<file path="src/rtl/bch_pkg.sv">
// Shared GF(2^M) arithmetic, default code parameters and FSM state type for the
// BCH syndrome unit. Field helpers operate on GF_MAX_W-bit containers (M < GF_MAX_W).
package bch_pkg;

  localparam int         DEF_M         = 4;
  localparam int         DEF_N         = 15;
  localparam int         DEF_T         = 2;
  localparam logic [4:0] DEF_PRIM_POLY = 5'b10011;
  localparam int         GF_MAX_W      = 16;

  typedef enum logic [1:0] {
    IDLE,
    ACCUM,
    SQUARE,
    DONE
  } bch_state_t;

  // Shift-and-add multiply, reducing after every shift so r stays below 2^m.
  function automatic logic [GF_MAX_W-1:0] gf_mul(input logic [GF_MAX_W-1:0] a,
                                                 input logic [GF_MAX_W-1:0] b,
                                                 input logic [GF_MAX_W:0]   poly,
                                                 input int                  m);
    logic [GF_MAX_W:0] r;
    r = '0;
    for (int i = GF_MAX_W - 1; i >= 0; i--) begin
      if (i < m) begin
        r = r << 1;
        if (r[m]) r = r ^ poly;
        if (b[i]) r = r ^ {1'b0, a};
      end
    end
    return r[GF_MAX_W-1:0];
  endfunction

  function automatic logic [GF_MAX_W-1:0] gf_alpha_pow(input int                j,
                                                       input logic [GF_MAX_W:0] poly,
                                                       input int                m);
    logic [GF_MAX_W-1:0] r;
    int                  e;
    e = j % ((1 << m) - 1);
    r = GF_MAX_W'(1);
    for (int i = 0; i < e; i++) r = gf_mul(r, GF_MAX_W'(2), poly, m);
    return r;
  endfunction

endpackage

</file>
<file path="src/rtl/bch_gf_mul.sv">
// Combinational GF(2^M) multiplier; thin wrapper around bch_pkg::gf_mul so the
// syndrome datapath can instantiate one per constant or squaring product.
module bch_gf_mul
  import bch_pkg::*;
#(
  parameter int         M         = DEF_M,
  parameter logic [M:0] PRIM_POLY = DEF_PRIM_POLY
) (
  input  logic [M-1:0] a_i,
  input  logic [M-1:0] b_i,
  output logic [M-1:0] p_o
);

  localparam logic [GF_MAX_W:0] POLY_EXT = (GF_MAX_W + 1)'(PRIM_POLY);

  logic [GF_MAX_W-1:0]   aExt;
  logic [GF_MAX_W-1:0]   bExt;
  logic [GF_MAX_W-1:0]   prod;
  logic [GF_MAX_W-M-1:0] unusedHi;

  always_comb begin
    aExt          = '0;
    bExt          = '0;
    aExt[M-1:0]   = a_i;
    bExt[M-1:0]   = b_i;
    prod          = gf_mul(aExt, bExt, POLY_EXT, M);
  end

  // Reduction guarantees the upper bits are zero; only the field element is used.
  assign {unusedHi, p_o} = prod;

endmodule

</file>
<file path="src/rtl/bch_syndrome_unit.sv">
// Bit-serial BCH syndrome calculator (Horner evaluation of r(alpha^j), j=1..2T).
// Define BCH_SYND_SQUARE_EN to keep only odd accumulators and derive even ones by squaring.
module bch_syndrome_unit
  import bch_pkg::*;
#(
  parameter int         M         = DEF_M,
  parameter int         N         = DEF_N,
  parameter int         T         = DEF_T,
  parameter logic [M:0] PRIM_POLY = DEF_PRIM_POLY
) (
  input  logic             clk,
  input  logic             rst,
  input  logic             start,
  input  logic             bit_valid,
  input  logic             bit_data,
  output logic             bit_ready,
  output logic             synd_valid,
  input  logic             synd_ready,
  output logic [2*T*M-1:0] synd_data,
  output logic             synd_zero,
  output logic             busy
);

  localparam int                NS       = 2 * T;
  localparam int                CNT_W    = (N > 1) ? $clog2(N) : 1;
  localparam logic [CNT_W-1:0]  LAST_CNT = CNT_W'(N - 1);
  localparam logic [GF_MAX_W:0] POLY_EXT = (GF_MAX_W + 1)'(PRIM_POLY);

  bch_state_t       state_q;
  logic [CNT_W-1:0] bitCnt_q;
  logic [M-1:0]     acc_q   [NS];
  logic [M-1:0]     acc_d   [NS];
  logic [M-1:0]     final_v [NS];
  logic             bit_ready_q;
  logic             synd_valid_q;
  logic             synd_zero_q;
  logic             busy_q;
  logic             accept;
  logic             finalZero;

  assign accept = (state_q == ACCUM) && bit_valid && bit_ready_q;

  for (genvar k = 0; k < NS; k++) begin : gHorner
    localparam logic [GF_MAX_W-1:0] ALPHA_FULL = gf_alpha_pow(k + 1, POLY_EXT, M);
    logic [M-1:0] prod;
`ifdef BCH_SYND_SQUARE_EN
    if (k % 2 == 0) begin : gMul
      bch_gf_mul #(.M(M), .PRIM_POLY(PRIM_POLY)) uMul (
        .a_i(acc_q[k]), .b_i(ALPHA_FULL[M-1:0]), .p_o(prod));
      assign acc_d[k] = prod ^ M'(bit_data);
    end else begin : gHold
      assign prod     = '0;
      assign acc_d[k] = acc_q[k];
    end
`else
    bch_gf_mul #(.M(M), .PRIM_POLY(PRIM_POLY)) uMul (
      .a_i(acc_q[k]), .b_i(ALPHA_FULL[M-1:0]), .p_o(prod));
    assign acc_d[k] = prod ^ M'(bit_data);
`endif
    assign synd_data[k*M +: M] = acc_q[k];
  end

`ifdef BCH_SYND_SQUARE_EN
  logic [M-1:0] sqFinal [T];

  // S_2i = S_i^2; even S_i comes from the lower squaring stage in the same cycle.
  for (genvar i = 1; i <= T; i++) begin : gSquare
    logic [M-1:0] base;
    logic [M-1:0] sq;
    if (i % 2 == 1) begin : gOdd
      assign base = acc_q[i-1];
    end else begin : gEven
      assign base = gSquare[i/2].sq;
    end
    bch_gf_mul #(.M(M), .PRIM_POLY(PRIM_POLY)) uSq (.a_i(base), .b_i(base), .p_o(sq));
    assign sqFinal[i-1] = sq;
  end
`endif

  always_comb begin
    finalZero = 1'b1;
    for (int k = 0; k < NS; k++) begin
`ifdef BCH_SYND_SQUARE_EN
      final_v[k] = (k % 2 == 0) ? acc_q[k] : sqFinal[k/2];
`else
      final_v[k] = acc_d[k];
`endif
      if (final_v[k] != '0) finalZero = 1'b0;
    end
  end

  always_ff @(posedge clk or posedge rst) begin
    if (rst) begin
      state_q      <= IDLE;
      bitCnt_q     <= '0;
      bit_ready_q  <= 1'b0;
      synd_valid_q <= 1'b0;
      synd_zero_q  <= 1'b0;
      busy_q       <= 1'b0;
      for (int k = 0; k < NS; k++) acc_q[k] <= '0;
    end else begin
      case (state_q)
        IDLE: begin
          if (start) begin
            for (int k = 0; k < NS; k++) acc_q[k] <= '0;
            bitCnt_q    <= '0;
            state_q     <= ACCUM;
            bit_ready_q <= 1'b1;
            busy_q      <= 1'b1;
            synd_zero_q <= 1'b0;
          end
        end
        ACCUM: begin
          if (accept) begin
            for (int k = 0; k < NS; k++) acc_q[k] <= acc_d[k];
            bitCnt_q <= bitCnt_q + CNT_W'(1);
            if (bitCnt_q == LAST_CNT) begin
              bit_ready_q <= 1'b0;
`ifdef BCH_SYND_SQUARE_EN
              state_q <= SQUARE;
`else
              state_q      <= DONE;
              synd_valid_q <= 1'b1;
              synd_zero_q  <= finalZero;
`endif
            end
          end
        end
`ifdef BCH_SYND_SQUARE_EN
        SQUARE: begin
          for (int i = 0; i < T; i++) acc_q[2*i+1] <= sqFinal[i];
          state_q      <= DONE;
          synd_valid_q <= 1'b1;
          synd_zero_q  <= finalZero;
        end
`endif
        DONE: begin
          if (synd_ready) begin
            state_q      <= IDLE;
            synd_valid_q <= 1'b0;
            busy_q       <= 1'b0;
          end
        end
        default: state_q <= IDLE;
      endcase
    end
  end

  assign bit_ready  = bit_ready_q;
  assign synd_valid = synd_valid_q;
  assign synd_zero  = synd_zero_q;
  assign busy       = busy_q;

endmodule

</file>
<file path="config.mk">
export PLATFORM = asap7
export DESIGN_NAME = bch_syndrome_unit
export DESIGN_NICKNAME = d
export VERILOG_FILES = /design/src/rtl/bch_pkg.sv /design/src/rtl/bch_gf_mul.sv /design/src/rtl/bch_syndrome_unit.sv
export SDC_FILE = /design/constraint.sdc
export NUM_CORES = 1
export LEC_CHECK = 0
export ABC_AREA = 1
export CAP_MARGIN = 5
export CORE_ASPECT_RATIO = 0.9
export CORE_UTILIZATION = 30
export CORNER = TC
export CTS_CLUSTER_SIZE = 24
export DETAILED_ROUTE_END_ITERATION = 6
export DONT_BUFFER_PORTS = 1
export HOLD_SLACK_MARGIN = 2.0
export SYNTH_ARGS = -nofsm -noshare
export SYNTH_HDL_FRONTEND = slang
export SYNTH_HIERARCHICAL = 1
export SYNTH_MINIMUM_KEEP_SIZE = 0
export SYNTH_SLANG_ARGS = --single-unit
</file>
<file path="constraint.sdc">
# times in ps, capacitances in fF
create_clock -name clk -period 475 [get_ports clk]
set_input_delay 47.5 -clock clk [delete_from_list [all_inputs] [get_ports clk]]
set_output_delay 47.5 -clock clk [all_outputs]
set_load 2 [all_outputs]
</file>
# [Yosys cells after proc, flatten, opt, wreduce, memory -nomap -nowiden]
# Cells that the tools add are included.
[word_totals] regBits=26 in_bits=6 out_inout_bits=20 wordCells=80
[classes] addsub=1 eq_ne=7 mux=35 bitwise_logic=12 n_reduce_logical=15
[op_table] op="two-way mux 16 bit" n=2
[op_table] op="one-hot mux 16 bit (2 select lines)" n=1
[op_table] op="two-way mux 2 bit" n=11
[op_table] op="nonzero test 4 bit" n=4
[op_table] op="XOR 4 x 1 -> 4 bit" n=4
[op_table] op="NOT 2 bit" n=7
[op_table] op="two-way mux 1 bit" n=13
[op_table] op="AND reduction 4 bit" n=3
[op_table] op="two-way mux 4 bit" n=2
[op_table] op="one-hot mux 1 bit (2 select lines)" n=4
[op_table] op="one-hot mux 4 bit (2 select lines)" n=1
[op_table] op="!= test 2 bit (second input constant)" n=3
[op_table] op="one-hot mux 2 bit (3 select lines)" n=1
[op_table] op="AND reduction 3 bit" n=2
[op_table] op="nonzero test 2 bit" n=3
[op_table] op="adder 4 x 1 -> 4 bit (second input constant)" n=1
[op_table] op="equality test 4 bit (second input constant)" n=1
[op_table] op="XOR 4 bit" n=1
[op_table] op="equality test 2 x 1 -> 1 bit (second input constant)" n=1
[op_table] op="equality test 2 bit (second input constant)" n=1
[op_table] op="logical AND 1 bit" n=2
[op_table] op="logical NOT 2 bit" n=1
[op_table] op="!= test 2 x 1 -> 1 bit (second input constant)" n=1

# [Longest topological paths before layout]
# Gate-level depths: netlist of the first run.
[depth] word_depth=13 ltp_mapped=12 mapped_depth_nobuf=12

# [Cells and area by module]
# The synthesis of the first run kept the hierarchy.
[modules_own_cells] module="bch_syndrome_unit" instances=1 cells_per_inst=144 area_per_inst_um2=20.616
[modules_own_cells] module="bch_gf_mul (gHorner[1].uMul ...)" instances=3 cells_per_inst=39 area_per_inst_um2=4.826
[modules_own_cells] module="bch_gf_mul (gHorner[0].uMul)" instances=1 cells_per_inst=39 area_per_inst_um2=4.666

# [Worst setup path after synthesis of the first run]
# No wires, ideal clock.
[synth_path] path_type="reg-to-reg" start="reg acc_q (netlist bit synd_data[13])" end="reg synd_zero_q (netlist: synd_zero)" setup_time_ps=23.6 arrival_ps=275.0 required_ps=451.4 path_slack_ps=176.4 stages_incl_launch_ff=12 n_path_buf=0 period_less_slack_ps=298.6 cell_sequence="DFFASRHQNx1 INVx1 NAND2x1 XOR2x2 XOR2x1 XOR2x1 NOR2x1 AND2x2 NAND2x1 NOR2x1 NAND2x1 AOI21x1"
[synth_between] elab_chain_cells=7
[synth_rtl] element="start, declared" line="bch_syndrome_unit.sv:31" text="logic [M-1:0] acc_q [NS];"
[synth_rtl] element="XOR 4 bit" line="bch_pkg.sv:29" text="if (b[i]) r = r ^ {1'b0, a};"
[synth_rtl] element="net gHorner[3].prod[1]" line="bch_syndrome_unit.sv:45" text="logic [M-1:0] prod;"
[synth_rtl] element="XOR 4 x 1 -> 4 bit" line="bch_syndrome_unit.sv:58" text="assign acc_d[k] = prod ^ M'(bit_data);"
[synth_rtl] element="nonzero test 4 bit" line="bch_syndrome_unit.sv:88" text="if (final_v[k] != '0) finalZero = 1'b0;"
[synth_rtl] element="two-way mux 1 bit" line="bch_syndrome_unit.sv:88"
[synth_rtl] element="two-way mux 1 bit" line="bch_syndrome_unit.sv:117" text="if (bitCnt_q == LAST_CNT) begin"
[synth_rtl] element="two-way mux 1 bit" line="bch_syndrome_unit.sv:114" text="if (accept) begin"
[synth_rtl] element="one-hot mux 1 bit (2 select lines)" line="bch_syndrome_unit.sv:102" text="case (state_q)"
[synth_rtl] element="end signal, assigned" line="bch_syndrome_unit.sv:124" text="synd_zero_q <= finalZero;"
[synth_rtl] element="end, declared" line="bch_syndrome_unit.sv:36" text="logic synd_zero_q;"
# The timed path passes the listed nets, and every way through them passes these cells. The select of a mux whose other input is x is not followed.
# A chain may end at the register's enable or synchronous reset.

# [Final worst setup path of the first run]
[layout_path] start="reg acc_q (netlist bit synd_data[7])" end="reg synd_zero_q (netlist: synd_zero)"
[layout_between] elab_cells_between_ends=11
[layout_rtl] element="two-way mux 2 bit" line="bch_pkg.sv:28" text="if (r[m]) r = r ^ poly;"
[layout_rtl] element="net gHorner[1].prod[2]" line="bch_syndrome_unit.sv:45"
[layout_rtl] element="XOR 4 x 1 -> 4 bit" line="bch_syndrome_unit.sv:58"
[layout_rtl] element="nonzero test 4 bit" line="bch_syndrome_unit.sv:88"
[layout_rtl] element="two-way mux 1 bit (3 in a row)" line="bch_syndrome_unit.sv:88"
[layout_rtl] element="two-way mux 1 bit" line="bch_syndrome_unit.sv:117"
[layout_rtl] element="two-way mux 1 bit" line="bch_syndrome_unit.sv:114"
[layout_rtl] element="one-hot mux 1 bit (2 select lines)" line="bch_syndrome_unit.sv:102"
# The timed path passes the listed nets, and every way through them passes these cells. The select of a mux whose other input is x is not followed.

==> results.json, run 1 <==
{
  "crit_arrival_ps": 354,
  "cts_tree": "done",
  "setup_viol": 0,
  "routed_wl_um": 614,
  "synth_area_per_cell_um2": 0.133,
  "powerDensity_nw_per_um2": 14500,
  "postCtsSetupRepairBufs": 0,
  "drtPass1Iterations": 3,
  "slew_violations": 0,
  "wl_m2_um": 266,
  "fin_skew_ps": 3.58,
  "grt_use_m4_pct": 1.21,
  "slew_headroom_pct": 25.5,
  "finalCritPeriodShare_pct": 66.3,
  "rrSetupSlack_ps": 160,
  "wl_m3_um": 288,
  "worstSetupEndpointType": "register",
  "cts_num_sinks": 26,
  "synth_area_leaders": "DFFASRHQNx1 (25%), NAND2x1 (15%), XOR2x1 (15%)",
  "htreeDepth": 1,
  "ant_nets": 0,
  "drv_cap": 0,
  "synth-seq-cells": 26,
  "p_int_uw": 333,
  "grt_pass1_wl_um": 1050,
  "area_growth_pct": 16.0,
  "dieArea_um2": 183,
  "hold_path_end": "synd_data[0]",
  "path_max_fanout": 5,
  "vias_per_cell": 4.94,
  "synth_most_common_cell": "NAND2x1",
  "grt.busiest_layer": "M2",
  "grt_max_degree": 27,
  "rr_endpoint": "synd_zero",
  "numCtsBuffers": 3,
  "detail_route.wl_per_cell_um": 1.30,
  "track_usage_pct": 4.45,
  "fmax_mhz": 3170,
  "fin_ws_ps": 160,
  "ios": 26,
  "synth_top_area_cell": "DFFASRHQNx1",
  "tns_ps": 0,
  "reg2regPathDepth": 12,
  "drtIter0Drc": 27,
  "portBuffers": 0,
  "hold_start": "bit_data",
  "dpl_worst_slack_ps": 155,
  "synthDistinctLibCells": 24,
  "path_clk_slew_ps": 30,
  "vias": 2326,
  "synth_seq_area_share_pct": 24.8,
  "comb_power_share_pct": 74.9,
  "switchingPower_uw": 336,
  "worstReg2RegStart": "synd_data[7]",
  "hold_violations": 0,
  "dpl.hpwl_um": 505,
  "cts_root_buf": "BUFx4",
  "wl_m4_um": 43,
  "final_nets": 398,
  "clkLatencyLatePin_ps": 56,
  "total_power_uw": 670,
  "diodes": 0,
  "dieWidth_um": 14.1,
  "routabilityCongestion": 0.539,
  "ctsResizeCount": 0,
  "worst_setup_path_start_kind": "register",
  "start_util_pct": 30.4,
  "synth_commonest_cells": "NAND2x1 (66), INVx1 (34), XOR2x1 (33), NOR2x1 (29), DFFASRHQNx1 (26)",
  "ys_warn_count": 36,
  "drc_errors": 0,
  "clkPwrFrac_pct": 5.1,
  "synth_top_area_share_pct": 24.8,
  "required_ps": 514,
  "grt_use_m3_pct": 8.59,
  "whs_path_depth": 2,
  "dieHeight_um": 12.9,
  "synth_ff_type": "DFFASRHQNx1",
  "timing.final.crit_period_ps": 315,
  "grt_pass1_vias": 2276,
  "rows": 40,
  "p_leak_nw": 29.5,
  "drive_above_1_share_pct": 19.7,
  "rsz0062_at_grt": "no",
  "syn-cell-area_um2": 39.8,
  "p_sw_share_pct": 50.2,
  "critical_path_class": "register to register",
  "hp-class": "input port to register",
  "clk_path_buf_depth": 2,
  "grt_overflow": 0,
  "core-area_um2": 131,
  "gr-usage-m2_pct": 10.8,
  "worst_pin_slew_ps": 238,
  "synth_cells": 300,
  "outcome": "finished clean",
  "async_flop_share_pct": 100,
  "seqPwrFrac_pct": 20.0,
  "crit_start": "synd_data[7]",
  "ir_worst_vdd_uv": 2360
}
==> cells by family after synthesis <==
family | Yosys count | share of synthesized area (%)
buf+inv | 39 | 5.02
other cells | 2 | 0.220
flops | 26 | 24.8
compound gates | 37 | 10.9
simple gates | 132 | 32.0
xor+xnor | 64 | 27.0
==> worst max-delay path, cell delays in order (launching register included) <==
cell	delay (ps)
DFFASRHQNx1	66
INVx1	33
NAND2x1	29
XOR2x1	23
XOR2x1	31
XOR2x1	27
INVx1	17
NAND2x1	13
NOR2x1	14
NAND2x1	12
NOR2x1	12
NAND2x1	10
AOI21x1	11
==> what timing repair did <==
action	in CTS	in global routing
hold buffers	2	0
endpoints found under the hold margin	2	0
setup endpoints to repair	0	0
==> state kept, by name, indices dropped and copies added, names as in the netlist <==
signal and cells:
busy 1, bit_ready 1, synd_data 16, bitCnt_q 4
synd_valid 1, state_q 2, synd_zero 1
==> cell type report <==
class | count | area (um2)
tie cells | 90 | 3.94
multi-input cells | 233 | 27.8
clock buffers | 3 | 0.306
inverters | 36 | 1.63
well taps | 80 | 2.33
clock inverters | 1 | 0.0729
repair buffers | 2 | 0.146
flip-flops and latches | 26 | 9.86
fillers | 653 | 84.5
==> metal layers <==
layer	vias to the layer above	share of wire, %
M7	-	0
M4	14	7.0
M5	0	2.4
M6	0	0
M1	951	-
M3	70	47
M2	1291	43
==> metrics by stage <==
step	cells	area [um2]	util (%)	hold WS [ps]
6_report	471	46.1	35.3	4.97
4_1_cts	471	46.1	35.3	3.49
2_1_floorplan	388	43.6	-	43.9
3_5_place_dp	465	45.6	34.9	45.3
5_1_grt	471	46.1	35.3	2.78
3_3_place_gp	465	45.6	34.9	45.0
==> power by group through the flow <==
stage / logic [mW] / registers, mW / clock network (mW)
2_1_floorplan: 0.471 / 0.134 / 0
3_3_place_gp: 0.499 / 0.136 / 0
3_5_place_dp: 0.500 / 0.137 / 0
4_1_cts: 0.503 / 0.135 / 0.0348
5_1_grt: 0.531 / 0.136 / 0.0368
6_report: 0.502 / 0.134 / 0.0340
==> worst max path at each step <==
stage | endpoint | slack (ps) | cells past startpoint
after global placement | synd_zero | 157 | 12
final | synd_zero | 160 | 12
after floorplan | synd_zero | 176 | 11
after detailed placement | synd_zero | 155 | 10
after global routing | synd_zero | 145 | 12
after CTS | synd_zero | 157 | 12
==> cells in the final DEF (no fill, tap or decap) <==
cell type / n
OR3x1: 4
OAI22x1: 8
BUFx2: 2
BUFx4: 3
AO21x1: 2
NAND3x1: 4
NOR2x2: 2
XNOR2x2: 12
NOR3x1: 1
TIEHIx1: 46
AND2x2: 14
AOI21x1: 12
NOR2x1: 29
NAND2x2: 12
XOR2x1: 33
OAI21x1: 5
TIELOx1: 44
NAND2x1: 66
DFFASRHQNx1: 26
INVx1: 34
INVx4: 1
XOR2x2: 19
INVx2: 1
INVx3: 1
AO21x2: 10
(Power assumes the default switching activity.)
==> inputs of run 2 (changes only) <==
==> constraint.sdc (replaced) <==
# times in ps, capacitances in fF
create_clock -name clk -period 290 [get_ports clk]
set_input_delay 29 -clock clk [delete_from_list [all_inputs] [get_ports clk]]
set_output_delay 29 -clock clk [all_outputs]
set_load 2 [all_outputs]
==> results.json, run 2 (synthesized netlist as in run 1, its figures left out) <==
{
  "required_ps": 328,
  "routabilityCongestion": 0.538,
  "layout_commonest_cell": "NAND2x1",
  "hp-class": "input port to register",
  "setup_viol": 0,
  "slew_headroom_pct": 29.1,
  "routed_wl_um": 617,
  "drv_cap": 0,
  "fillers": 673,
  "worstSetupEndpointType": "register",
  "dpl.hpwl_um": 528,
  "numCtsBuffers": 3,
  "grt_overflow": 0,
  "final_cell_mix": "NAND2x1 (65), TIEHIx1 (46), TIELOx1 (44)",
  "reg2regPathDepth": 11,
  "portBuffers": 0,
  "cts_root_buf": "BUFx4",
  "cts_tree": "done",
  "path_clk_slew_ps": 28,
  "powerDensity_nw_per_um2": 24200,
  "path_max_fanout": 3,
  "dieWidth_um": 14.1,
  "diodes": 0,
  "area_growth_pct": 23.9,
  "worst_pin_slew_ps": 227,
  "grt_pass1_vias": 2351,
  "rows": 40,
  "drive_above_1_share_pct": 27.5,
  "track_usage_pct": 4.43,
  "ios": 26,
  "slew_violations": 0,
  "fin_ws_ps": 11.2,
  "start_util_pct": 30.4,
  "wl_m3_um": 303,
  "cts_num_sinks": 26,
  "grt_max_degree": 27,
  "vias": 2424,
  "htreeDepth": 1,
  "fin_cells": 505,
  "crit_start": "synd_data[13]",
  "final_util_pct": 37.7,
  "p_leak_nw": 33.8,
  "outcome": "finished clean",
  "cp-endpoint": "synd_zero",
  "drtIter0Drc": 35,
  "worst_setup_path_start_kind": "register",
  "fmax_mhz": 3590,
  "dieArea_um2": 183,
  "wl_m4_um": 46,
  "holdWs_ps": 4.83,
  "ir_worst_vdd_uv": 5590,
  "drc_errors": 0,
  "ant_nets": 0,
  "postLayoutCellArea_um2": 49.3,
  "final_nets": 432,
  "placed_area_um2": 47.5,
  "dpl_worst_slack_ps": 6.52,
  "critical_path_class": "register to register",
  "worstReg2RegStart": "synd_data[13]",
  "grt_pass1_wl_um": 1060,
  "largest_reg_flops": 16,
  "crit_arrival_ps": 316,
  "dp.cells": 486,
  "tns_ps": 0,
  "detail_route.wl_per_cell_um": 1.22,
  "timing.final.crit_period_ps": 279,
  "clkLatencyLatePin_ps": 55,
  "drtPass1Iterations": 3,
  "core-area_um2": 131,
  "total_power_mw": 1.19,
  "hold_violations": 0,
  "wl_m2_um": 252,
  "fin_skew_ps": 3.30,
  "vias_per_cell": 4.80,
  "finalCritPeriodShare_pct": 96.1,
  "rr_endpoint": "synd_zero",
  "rrSetupSlack_ps": 11,
  "dieHeight_um": 12.9,
  "clk_path_buf_depth": 2
}
## run 2: changes by cell type in the layout (fill, tap and decap cells not counted)
cell     delta
NAND2x2     +1
INVx1       -5
INVx2       +5
BUFx8       +1
NAND2x1     -1
BUFx2       +3
INVx3       -1
BUFx3      +31
## run 2: layer usage
metal  up-vias  part of all wire, %  GRT usage (%)
M4          15                  7.5           1.32
M3          73                   49           9.12
M5           0                  2.4          0.948
M7           -                    0              0
M1        1023                    -              -
M2        1313                   41           10.2
M6           0                    0              0
## run 2: worst max-delay path, cell delays in order, from the launching register on
cell and delay [ps]:
DFFASRHQNx1 69, INVx2 17, NAND2x1 11, XOR2x2 29, XOR2x1 27, XOR2x1 28
NOR2x1 13, AND2x2 22, NAND2x1 10, NOR2x1 11, NAND2x1 10, AOI21x1 12
## run 2: power by group
part | internal (mW) | leakage [nW] | switching [mW]
registers | 0.177 | 4.44 | 0.0448
clock network | 0.0304 | 0.597 | 0.0323
logic | 0.419 | 28.7 | 0.490
## run 2: final cells by class
| type | count | area (um2) | share of cell area (%) |
|---|---|---|---|
| well taps | 80 | 2.33 | 4.74 |
| clock buffers | 4 | 0.481 | 0.977 |
| multi-input cells | 233 | 27.9 | 56.6 |
| tie cells | 90 | 3.94 | 7.99 |
| inverters | 36 | 1.71 | 3.46 |
| flip-flops and latches | 26 | 9.86 | 20.0 |
| repair buffers | 36 | 3.08 | 6.24 |
## run 2: worst min path at each step
stage	startpoint	to	cells after the start
final	synd_ready	busy	3
after global routing	synd_ready	busy	3
after CTS	synd_ready	busy	3
after detailed placement	synd_ready	state_q[1]	1
after global placement	synd_ready	state_q[1]	1
after floorplan	synd_ready	state_q[1]	1
## run 2: what timing repair did
| item | 4_1_cts | 5_1_grt |
|---|---|---|
| hold buffers | 5 | 0 |
| resized for setup | 0 | 1 |
| hold endpoints to repair | 10 | 0 |
| endpoints found under the setup margin | 0 | 1 |
| setup buffers | 0 | 10 |
==> inputs of run 3 (changes only) <==
--- a/config.mk
+++ b/config.mk
@@ -14,6 +14,7 @@
 export DETAILED_ROUTE_END_ITERATION = 6
 export DONT_BUFFER_PORTS = 1
 export HOLD_SLACK_MARGIN = 2.0
+export SLEW_MARGIN = 25
 export SYNTH_ARGS = -nofsm -noshare
 export SYNTH_HDL_FRONTEND = slang
 export SYNTH_HIERARCHICAL = 1
==> constraint.sdc (replaced) <==
# times in ps, capacitances in fF
create_clock -name clk -period 230 [get_ports clk]
set_input_delay 23 -clock clk [delete_from_list [all_inputs] [get_ports clk]]
set_output_delay 23 -clock clk [all_outputs]
set_load 2 [all_outputs]
==> results.json, run 3 (synthesized netlist as in run 1, its figures left out) <==
{
  "diodes": 0,
  "holdWs_ps": 1.58,
  "grt_pass1_wl_um": 1090,
  "switchingPower_uw": 767,
  "max_stage_delay_ps": 69,
  "required_ps": 268,
  "grt_overflow": 0,
  "total_power_mw": 1.70,
  "htreeDepth": 1,
  "setup_viol": 10,
  "portBuffers": 0,
  "cp_num_buf_inv": 1,
  "worst_pin_slew_ps": 81.7,
  "final_nets": 478,
  "crit_top_cell": "NAND2x1",
  "numCtsBuffers": 3,
  "ios": 26,
  "cts_tree": "done",
  "crit_arrival_ps": 313,
  "path_max_fanout": 2,
  "p_int_uw": 932,
  "dieArea_um2": 183,
  "finalCritPeriodShare_pct": 120,
  "drtPass1Iterations": 3,
  "crit_family": "simple AND/OR/NAND/NOR gates",
  "critical_path_class": "register to register",
  "track_usage_pct": 4.55,
  "wl_m3_um": 327,
  "timing.final.crit_period_ps": 275,
  "fin_skew_ps": 2.76,
  "wl_m2_um": 251,
  "ir_worst_vdd_uv": 6360,
  "vias_per_cell": 4.70,
  "start_util_pct": 30.4,
  "fin_ws_ps": -45.1,
  "seqPwrFrac_pct": 16.1,
  "critPathSlowestCell": "DFFASRHQNx1",
  "drv_cap": 0,
  "dieHeight_um": 12.9,
  "hold_violations": 0,
  "drc_errors": 0,
  "drtIter0Drc": 17,
  "grt_pass1_vias": 2542,
  "largest_reg_flops": 16,
  "p_leak_nw": 41.0,
  "wl_m4_um": 33,
  "fmax_mhz": 3640,
  "ant_nets": 0,
  "routed_wl_um": 629,
  "grt_max_degree": 27,
  "hp-class": "input port to register",
  "vias": 2589,
  "worstSetupEndpointType": "register",
  "top_layer_used": "M5",
  "slew_headroom_pct": 74.5,
  "rsz0062_at_grt": "yes",
  "layout_commonest_cell": "BUFx3",
  "clkLatencyLatePin_ps": 55,
  "fillers": 699,
  "area_growth_pct": 35.8,
  "violations": "setup timing",
  "rows": 40,
  "dpl_worst_slack_ps": -45.6,
  "clk_path_buf_depth": 2,
  "p_sw_share_pct": 45.1,
  "core-area_um2": 131,
  "cts_num_sinks": 26,
  "drive_above_1_share_pct": 37.4,
  "dieWidth_um": 14.1,
  "detail_route.wl_per_cell_um": 1.14,
  "powerDensity_nw_per_um2": 31500,
  "outcome": "finished with violations",
  "crit_chain": "INVx2 > NAND2x1 > XOR2x2 > NAND2x1 > AOI21x1 > NOR2x1 > NOR2x1 > AND2x2 > NAND2x1 > NOR2x1 > NAND2x1 > AOI21x1",
  "comb_power_share_pct": 79.2,
  "path_clk_slew_ps": 28,
  "dpl.hpwl_um": 533,
  "clkPwrFrac_pct": 4.7,
  "routabilityCongestion": 0.507,
  "worst_setup_path_start_kind": "register",
  "slew_violations": 0,
  "cts_root_buf": "BUFx4",
  "final_cell_mix": "BUFx3 (71), NAND2x1 (65), TIEHIx1 (46)"
}
-- run 3: worst paths after layout --
path,start,end,slack [ps],depth (start not counted)
max reg2reg,synd_data[14],synd_zero,-45,12
min reg2reg,synd_data[0],synd_data[0],55,1
max,synd_data[14],synd_zero,-45,12
min,start,bit_ready,2,3
min in group asynchronous,rst,synd_valid,10,4
max in group asynchronous,rst,synd_data[8],195,4
-- run 3: layout make-up --
cell class	count	area, um2	area share (%)
Tie cell	90	3.94	7.29
Sequential cell	26	9.86	18.3
Tap cell	80	2.33	4.32
Multi-Input combinational cell	233	28.3	52.5
Timing Repair Buffer	82	7.23	13.4
Inverter	36	1.82	3.37
Clock buffer	4	0.481	0.891
-- run 3: power groups by stage --
stage               Sequential (mW)  Clock (mW)  Combinational, mW
global placement              0.278           0               1.28
floorplan                     0.283           0              0.980
detailed placement            0.278           0               1.28
global route                  0.278      0.0847               1.41
CTS                           0.273      0.0810               1.32
finish                        0.274      0.0801               1.34
-- run 3: worst reg2reg max path: cells and delay by family, from the launching register on --
family                 cells  stage delay (ps)
flip-flops                 1               69
buffers and inverters      1               15
XOR/XNOR                   1               38
AND/OR/NAND/NOR            8              112
AO/OA/AOI/OAI              2               25
-- run 3: metal layers --
| layer | track usage (%) | up-vias |
|---|---|---|
| M1 | - | 1107 |
| M2 | 10.3 | 1401 |
| M3 | 9.65 | 64 |
| M4 | 0.926 | 17 |
| M5 | 1.27 | 0 |
| M6 | 0 | 0 |
| M7 | 0 | - |
-- run 3: stage by stage --
step / TNS [ps] / area, um2 / utilization, % / cells
3_5_place_dp: -148 / 51.5 / 39.4 / 527
5_1_grt: -224 / 54.0 / 41.3 / 551
6_report: -138 / 54.0 / 41.3 / 551
3_3_place_gp: -146 / 51.5 / 39.4 / 527
2_1_floorplan: -325 / 43.9 / - / 388
4_1_cts: -134 / 53.1 / 40.7 / 545
-- run 3: timing repair --
item	in CTS	in global routing
pin swaps	13	11
hold buffers	7	0
gates resized for setup	1	7
gates cloned	1	0
setup endpoints to repair	14	19
hold endpoints to repair	35	0
setup buffers	6	6
